### config.mk
export PLATFORM = asap7
export DESIGN_NAME = vliw_sequencer
export DESIGN_NICKNAME = d
export VERILOG_FILES = /design/src/rtl/vliw_sequencer_pkg.sv /design/src/rtl/vliw_sequencer_insdecoder.sv /design/src/rtl/vliw_sequencer.sv
export SDC_FILE = /design/constraint.sdc
export NUM_CORES = 2
export LEC_CHECK = 0
export BUFFER_PORTS_ARGS = -buffer_cell BUFx4_ASAP7_75t_R
export CAP_MARGIN = 20
export CORE_MARGIN = 1.2
export CORE_UTILIZATION = 57
export CORNER = WC
export CTS_CLUSTER_DIAMETER = 30
export DETAILED_ROUTE_END_ITERATION = 10
export PLACE_DENSITY = 0.93
export SYNTH_ARGS = -nofsm -noshare
export SYNTH_HDL_FRONTEND = slang
export SYNTH_SLANG_ARGS = --single-unit
### constraint.sdc
# times in ps, capacitances in fF
create_clock -name clk -period 1096 [get_ports clk]
set_clock_uncertainty 5 [all_clocks]
set_input_delay 109.6 -clock clk [delete_from_list [all_inputs] [get_ports clk]]
set_output_delay 109.6 -clock clk [all_outputs]
set_load 5 [all_outputs]
### src/rtl/vliw_sequencer_pkg.sv
// rtl/vliw_sequencer_pkg.sv - shared constants, bundle bit positions and FSM state type
package vliw_sequencer_pkg;

   localparam int NSLOTS = 41;
   localparam int PC_W   = 16;
   localparam int SLOT_W = 24;
   localparam int INS_W  = 1024;

   localparam logic [15:0] HALT_ADDR = 16'hFFFF;

   // Bundle layout, MSB first: meta | eval_len | operand | 41 slots | next
   localparam int META_BIT    = 1023;
   localparam int EVAL_LEN_HI = 1022;
   localparam int EVAL_LEN_LO = 1016;
   localparam int OPERAND_HI  = 1015;
   localparam int OPERAND_LO  = 1000;
   localparam int SLOT0_HI    = 999;
   localparam int NEXT_HI     = 15;
   localparam int NEXT_LO     = 0;

   typedef enum logic [1:0] {
      S_IDLE,
      S_FETCH,
      S_ISSUE,
      S_HALT
   } state_t;

endpackage

### src/rtl/vliw_sequencer_insdecoder.sv
// rtl/vliw_sequencer_insdecoder.sv - header field extraction from a latched bundle
module vliw_sequencer_insdecoder
   import vliw_sequencer_pkg::*;
(
   input  logic [INS_W-1:0] ins,
   output logic             meta,
   output logic [6:0]       eval_len,
   output logic [15:0]      operand,
   output logic [15:0]      next
);

   assign meta     = ins[META_BIT];
   assign eval_len = ins[EVAL_LEN_HI:EVAL_LEN_LO];
   assign operand  = ins[OPERAND_HI:OPERAND_LO];
   assign next     = ins[NEXT_HI:NEXT_LO];

   // Slot bits are selected by the sequencer's own mux, not here
   logic unused_slots;
   assign unused_slots = ^ins[SLOT0_HI:NEXT_HI+1];

endmodule

### src/rtl/vliw_sequencer.sv
// rtl/vliw_sequencer.sv - fetches 1024-bit VLIW bundles and issues their ALU slots one per handshake
module vliw_sequencer #(
   parameter int NSLOTS = vliw_sequencer_pkg::NSLOTS,
   parameter int PC_W   = vliw_sequencer_pkg::PC_W
) (
   input  logic            clk,
   input  logic            rst_n,
   input  logic            start,
   input  logic [PC_W-1:0] start_pc,
   output logic            fetch_req,
   output logic [PC_W-1:0] fetch_addr,
   input  logic            fetch_valid,
   input  logic [1023:0]   fetch_ins,
   output logic            alu_valid,
   input  logic            alu_ready,
   output logic [7:0]      alu_code,
   output logic [7:0]      alu_src,
   output logic [7:0]      alu_dst,
   output logic            busy,
   output logic            halted
);
   import vliw_sequencer_pkg::*;

   localparam int IDX_W = $clog2(NSLOTS);

   state_t            state, state_nxt;
   logic [PC_W-1:0]   pc, pc_nxt;
   logic [IDX_W-1:0]  idx, idx_nxt, last_idx;
   logic              halted_nxt;
   logic              load;
   logic [INS_W-1:0]  bundle;
   logic [SLOT_W-1:0] slot;

   logic              hdr_meta;
   logic [6:0]        hdr_eval_len;
   logic [15:0]       hdr_operand;
   logic [15:0]       hdr_next;
   logic              unused_hdr;

   // The transfer decision must be made on the incoming bundle, before it is latched
   logic              in_meta;
   logic [6:0]        in_eval_len;
   logic [15:0]       in_operand;
   logic [15:0]       in_next;

   assign in_meta     = fetch_ins[META_BIT];
   assign in_eval_len = fetch_ins[EVAL_LEN_HI:EVAL_LEN_LO];
   assign in_operand  = fetch_ins[OPERAND_HI:OPERAND_LO];
   assign in_next     = fetch_ins[NEXT_HI:NEXT_LO];

   vliw_sequencer_insdecoder u_insdecoder (
      .ins      (bundle),
      .meta     (hdr_meta),
      .eval_len (hdr_eval_len),
      .operand  (hdr_operand),
      .next     (hdr_next)
   );

   assign unused_hdr = ^{hdr_meta, hdr_operand};

   // Issue count is min(eval_len, NSLOTS); excess slots are dropped silently
   assign last_idx = (hdr_eval_len > 7'(NSLOTS)) ? IDX_W'(NSLOTS - 1)
                                                  : IDX_W'(hdr_eval_len - 7'd1);

   always_comb begin
      slot = '0;
      for (int k = 0; k < NSLOTS; k++) begin
         if (idx == IDX_W'(k)) slot = bundle[SLOT0_HI - SLOT_W*k -: SLOT_W];
      end
   end

   always_comb begin
      state_nxt  = state;
      pc_nxt     = pc;
      idx_nxt    = idx;
      halted_nxt = halted;
      load       = 1'b0;
      unique case (state)
         S_IDLE, S_HALT: begin
            if (start) begin
               state_nxt  = S_FETCH;
               pc_nxt     = start_pc;
               halted_nxt = 1'b0;
            end
         end
         S_FETCH: begin
            if (fetch_valid) begin
               load = 1'b1;
               if (in_meta && in_operand == HALT_ADDR) begin
                  state_nxt  = S_HALT;
                  halted_nxt = 1'b1;
               end else if (in_meta) begin
                  pc_nxt = PC_W'(in_operand);
               end else if (in_eval_len == 7'd0) begin
                  pc_nxt = PC_W'(in_next);
               end else begin
                  state_nxt = S_ISSUE;
                  idx_nxt   = '0;
               end
            end
         end
         S_ISSUE: begin
            if (alu_ready) begin
               if (idx == last_idx) begin
                  state_nxt = S_FETCH;
                  pc_nxt    = PC_W'(hdr_next);
               end else begin
                  idx_nxt = idx + 1'b1;
               end
            end
         end
         default: state_nxt = S_IDLE;
      endcase
   end

   always_ff @(posedge clk) begin
      if (!rst_n) begin
         state  <= S_IDLE;
         pc     <= '0;
         idx    <= '0;
         halted <= 1'b0;
         bundle <= '0;
      end else begin
         state  <= state_nxt;
         pc     <= pc_nxt;
         idx    <= idx_nxt;
         halted <= halted_nxt;
         if (load) bundle <= fetch_ins;
      end
   end

   assign fetch_req  = (state == S_FETCH);
   assign fetch_addr = pc;
   assign alu_valid  = (state == S_ISSUE);
   assign busy       = fetch_req | alu_valid;
   assign alu_code   = slot[23:16];
   assign alu_src    = slot[15:8];
   assign alu_dst    = slot[7:0];

endmodule

=== After elaboration in Yosys (flattened, before gate mapping) ===
Index checks and enable logic that the tools add are counted.

* Register bits: 1048
* Input bits: 1045
* Logic and storage cells: 148

* $add $sub $neg: 2
* $lt $le $gt $ge: 1
* Equality and inequality tests: 57
* Muxes and demuxes: 71
* Bitwise operators: 1
* Reductions and logical operators: 11

{| class="wikitable"
|+ Operators with widths
! cell !! count
|-
| $mux 24 || 41
|-
| $mux 16 || 7
|-
| $eq 6x5->1 const B || 16
|-
| $eq 6x6->1 const B || 9
|-
| $eq 6x4->1 const B || 8
|-
| $pmux 16 s3 || 1
|-
| $mux 6 || 7
|-
| $eq 6x3->1 const B || 4
|-
| $eq 16x16->1 const B || 1
|-
| $mux 2 || 7
|-
| $eq 6x2->1 const B || 2
|-
| $pmux 6 s2 || 1
|-
| $reduce_and 6->1 || 2
|-
| $ne 2x2->1 const B || 5
|-
| $ne 2x1->1 const B || 4
|-
| $gt 7x6->1 const B || 1
|-
| $logic_not 7->1 || 1
|-
| $reduce_and 7->1 || 1
|-
| $add 6x1->6 const B || 1
|-
| $eq 6x1->1 const B || 1
|-
| $eq 6x6->1 || 1
|-
| $logic_not 6->1 || 1
|-
| $pmux 2 s3 || 1
|-
| $sub 6x1->6 const B || 1
|-
| 13 further kinds || 19
|}

=== Logic depth before layout (Yosys ltp) ===
* Word-level depth: 42
* Mapped depth: 16
* Depth with buffers taken out: 13

=== By module ===
From an unflattened synthesis, not the netlist that was laid out.

* Cells, all modules: 6824
* Area, all modules: 805.312 sq um

{| class="wikitable"
|+ By module, submodules not included
! module !! instances !! cells an instance !! area each (sq um) !! sequential area each (sq um)
|-
| vliw_sequencer || 1 || 6784 || 802.396 || 305.888
|-
| vliw_sequencer_insdecoder || 1 || 40 || 2.916 || 0.000
|}

=== Worst setup path before layout ===
OpenSTA, ideal clock, no wires.

* Kind: register -> output
* Start point: reg idx[0]
* End point: out alu_dst[0]
* Data arrival time: 731.1 ps
* Setup slack: 250.3 ps
* Stages on the path, launching flop included: 16
* Buffers on the path: 2
* Cells stage by stage: DFFHQNx1 -> INVx1 -> OR5x1 -> BUFx3 -> BUFx3 -> OA22x2 -> AND4x1 -> OA21x2 -> OA222x2 -> AND3x1 -> OA21x2 -> OA211x2 -> OA211x2 -> OA211x2 -> OR4x1 -> NAND2x2

* Cells in the longest elaborated chain, start to end: 42

{| class="wikitable"
|+ RTL lines
! element !! line !! RTL
|-
| start: declaration || vliw_sequencer.sv:28 || <nowiki>logic [IDX_W-1:0] idx, idx_nxt, last_idx;</nowiki>
|-
| start signal: assignment || vliw_sequencer.sv:126 || <nowiki>idx <= idx_nxt;</nowiki>
|-
| $logic_not 6->1 || vliw_sequencer.sv:68 || <nowiki>if (idx == IDX_W'(k)) slot = bundle[SLOT0_HI - SLOT_W*k -: SLOT_W];</nowiki>
|-
| $mux 24 (40 in a row) || vliw_sequencer.sv:68 ||
|-
| $mux 24 * || vliw_sequencer.sv:68 ||
|-
| end: declaration || vliw_sequencer.sv:18 || <nowiki>output logic [7:0] alu_dst,</nowiki>
|}

Mark *: on every way between the ends. The rest lies on a longest branch, timed or not.

=== Final worst setup path ===
* Start point: reg idx[3]
* End point: out alu_dst[6]

The elaborated chain is that of the path after synthesis.

==> impl_metrics.tcl <==
set metrics [dict create \
    instances_no_fill 6728 \
    core_area_um2 1297 \
    vdd_drop_max_v 0.001454 \
    required_ps 981 \
    dp_hpwl_um 18800 \
    hp-class "in -> reg" \
    drc 0 \
    crit_buf_inv 4 \
    synth_area_leaders "DFFHQNx1 40%, OA211x2 18%, BUFx2 15%, NAND2x1 12%, OA22x2 2.4%" \
    viasPerCell 9.125 \
    crit_fanout 6 \
    final_util_pct 66.65 \
    rrSetupSlack_ps 246 \
    cts_buffers 55 \
    synth_comb_area_leader "compound AO/OA/AOI/OAI gates" \
    vias 61400 \
    layout_commonest_cell "OA211x2" \
    final_max_slew_viol_count 25 \
    chipWidth_um 38.60 \
    hold_depth 2 \
    cts.sinks 1032 \
    reg2reg_to "bundle[129]" \
    violations "max-slew violations, negative setup slack" \
    htree_num_levels 2 \
    gr-total-overflow 0 \
    clock_path_buffers 3 \
    syn_inst 5681 \
    synthAdderAreaFrac_pct 0 \
    tightest_slew_ps 330.7 \
    min_from "fetch_ins[904]" \
    yosysWarnings 1 \
    clk_pin_slew_ps 31 \
    die_area_um2 1490 \
    synth_compound_area_share_pct 29.02 \
    wirelength_um 27200 \
    power_w 0.002363 \
    fmax_mhz 894.9 \
    critical_path.reg2reg.startpoint "state[0]" \
    yosysUniqueCellTypes 34 \
    post-synth-top-area-cell "DFFHQNx1" \
    ys_seq_area_share_pct 40.28 \
    ys_ff_latch 1032 \
    drive_gt1_share_pct 59.62 \
    area_delta_synth_final_pct 15.74 \
    fp.dieH_um 38.60 \
    ant_nets 0 \
    synth-async-reset-ratio_pct 0 \
    synth_xor_area_share_pct 0.2147 \
    critPathSlowestCell "DFFHQNx2" \
    io_buffers 1088 \
    wl_m3_um 12480 \
    wl_per_cell_um 4.043 \
    final_hold_viol_count 0 \
    crit_chain "BUFx6f -> INVx6 -> OR5x1 -> BUFx6f -> OA211x2 -> AO221x1 -> AO221x1 -> AO221x1 -> AND3x1 -> OA21x2 -> OA222x2 -> AO21x1 -> AO221x1 -> AND4x1 -> OAI21x1 -> BUFx6f" \
    post-route-period-util_pct 102.0 \
    grt_usage_pct 19.46 \
    dr_wl_m4_um 4999 \
    firstDrtPassIters 5 \
    final-setup-viol-count 14 \
    rsz0062_at_grt "true" \
    worst-setup-path-type "reg -> out" \
    r2r_cells 7 \
    status "finished with violations" \
    final_cell_mix "1121 x OA211x2, 1067 x BUFx4, 1028 x DFFHQNx1, 1014 x NAND2x1, 960 x BUFx2" \
    critPathMostFrequentCell "AO221x1" \
    floorplan.rows 133 \
    cpPeakStageDelay_ps 104 \
    crit_arrival_ps 1003 \
    end_kind "primary output" \
    holdPathEnd "bundle[904]" \
    synth-simple-area-share_pct 15.38 \
    num-nets-final 7395 \
    cts_tree "built" \
    worst_slack_ps -21.45 \
    grt_max_degree 155 \
    fin_crit_ps 1117 \
    diodes 0 \
    p_per_area_nw_per_um2 2733 \
    synthFlopType "DFFHQNx1" \
    pin_count 1089 \
    syn_nets 6726 \
    cellLeakagePower_nw 11640 \
    max_slew_margin_pct -3.329 \
    synth_top_area_share_pct 40.28 \
    wl_m2_um 7412 \
    clock_latency_ps 163 \
    synth.avg_cell_area_um2 0.1315 \
    root_buffer "BUFx8" \
    crit_path_start_kind "flop" \
    crit_cells 16 \
    critical_path.top_delay_family "compound AO/OA/AOI/OAI gates" \
    placed_cells 5697 \
    grt_pass1_vias 50980 \
    syn-cell-area_um2 747.1 \
    grt_pass1_wl_um 34570 \
    drt-initial-drc-count 2746 \
    initial_core_util_pct 57.59 \
    drv_cap 0 \
    place.gp.congestion 0.6769 \
]
cell usage after synthesis (2+ instances only):
cell,n
OA22x2,124
OR5x1,8
OA211x2,1121
AOI21x1,5
OR4x1,47
OA222x2,67
OA21x2,107
NOR2x1,14
OAI21x1,23
AO22x1,44
BUFx6f,6
INVx2,2
NAND2x1,1020
AND2x2,62
XNOR2x2,9
AO222x2,6
NAND2x2,4
AO21x1,121
BUFx2,1493
AO221x1,111
OR3x1,6
AND4x1,26
DFFHQNx1,1032
OA221x2,18
AO32x1,35
OR2x2,46
BUFx3,8
INVx1,54
AND5x1,3
AND3x1,55
stage by stage:
| stage | cell area, µm² | TNS, ps | setup slack, ps | hold slack, ps |
|---|---|---|---|---|
| 6_report | 864.6 | -81.85 | -21.45 | 2.333 |
| 2_1_floorplan | 747.1 | 0 | 250.3 | 128.4 |
| 5_1_grt | 864.6 | -315.8 | -24.48 | -4.908 |
| 3_3_place_gp | 766.7 | 0 | 76.91 | 116.0 |
| 3_5_place_dp | 766.7 | 0 | 67.98 | 117.0 |
| 4_1_cts | 841.6 | -2.624 | -1.400 | 0.01242 |
flip-flops by register name, summed over array words and instances, names as in the netlist:
signal	flops
bundle	1007
idx	6
fetch_addr	16
state	2
halted	1
worst register-to-register path, stage delays in order, from the launching register on:
cell,delay [ps]
DFFHQNx1,114
INVx1,88
AND2x2,99
NAND2x2,143
BUFx2,113
BUFx6f,110
NAND2x1,81
OA211x2,69
area by class of cell:
class	instances	area [µm²]
inverters	56	2.610
multi-input cells	3093	335.8
fillers	4643	432.6
clock buffers	86	23.44
well taps	333	9.710
repair buffers	2112	189.7
clock inverters	16	2.449
flip-flops and latches	1032	301.0
how the worst max path moves through the flow:
stage,startpoint,end,slack (ps)
after floorplan,idx[0],alu_dst[0],250
after global placement,idx[0],alu_src[0],77
after detailed placement,idx[0],alu_src[0],68
after CTS,idx[4],alu_dst[6],-1
after global routing,idx[2],alu_dst[2],-24
final,idx[3],alu_dst[6],-21
per-layer routing:
metal	track usage, %	vias to the layer above	part of all wire (%)
M1	-	20740	-
M2	40.17	31160	27
M3	36.71	7944	46
M4	9.777	1486	18
M5	9.509	53	8.2
M6	0.05382	5	0.20
M7	0.1899	-	0.037
power breakdown:
part / switching [W] / internal [W]
registers: 0.0000866 / 0.00104
logic: 0.000232 / 0.000307
clock network: 0.000324 / 0.000362
total: 0.000642 / 0.00171
timing repair:
action                                  in CTS  in global routing
endpoints found under the setup margin      24                 24
hold buffers                               616                256
resized for setup                           69                 67
pin swaps                                   10                113
gates cloned                                 7                  6
endpoints found under the hold margin      616                256
setup buffers                               17                 28
cell families (layout without fill, tap and decap cells):
logic type                Yosys count  count (layout)
AOI/OAI and AO/OA                1783            1784
DFF                              1032            1032
buffers and inverters            1563            2270
and+or+nand+nor                  1293            1299
xor gates and xnor gates           10              10
Note: power is estimated with default switching activity, not from simulation.
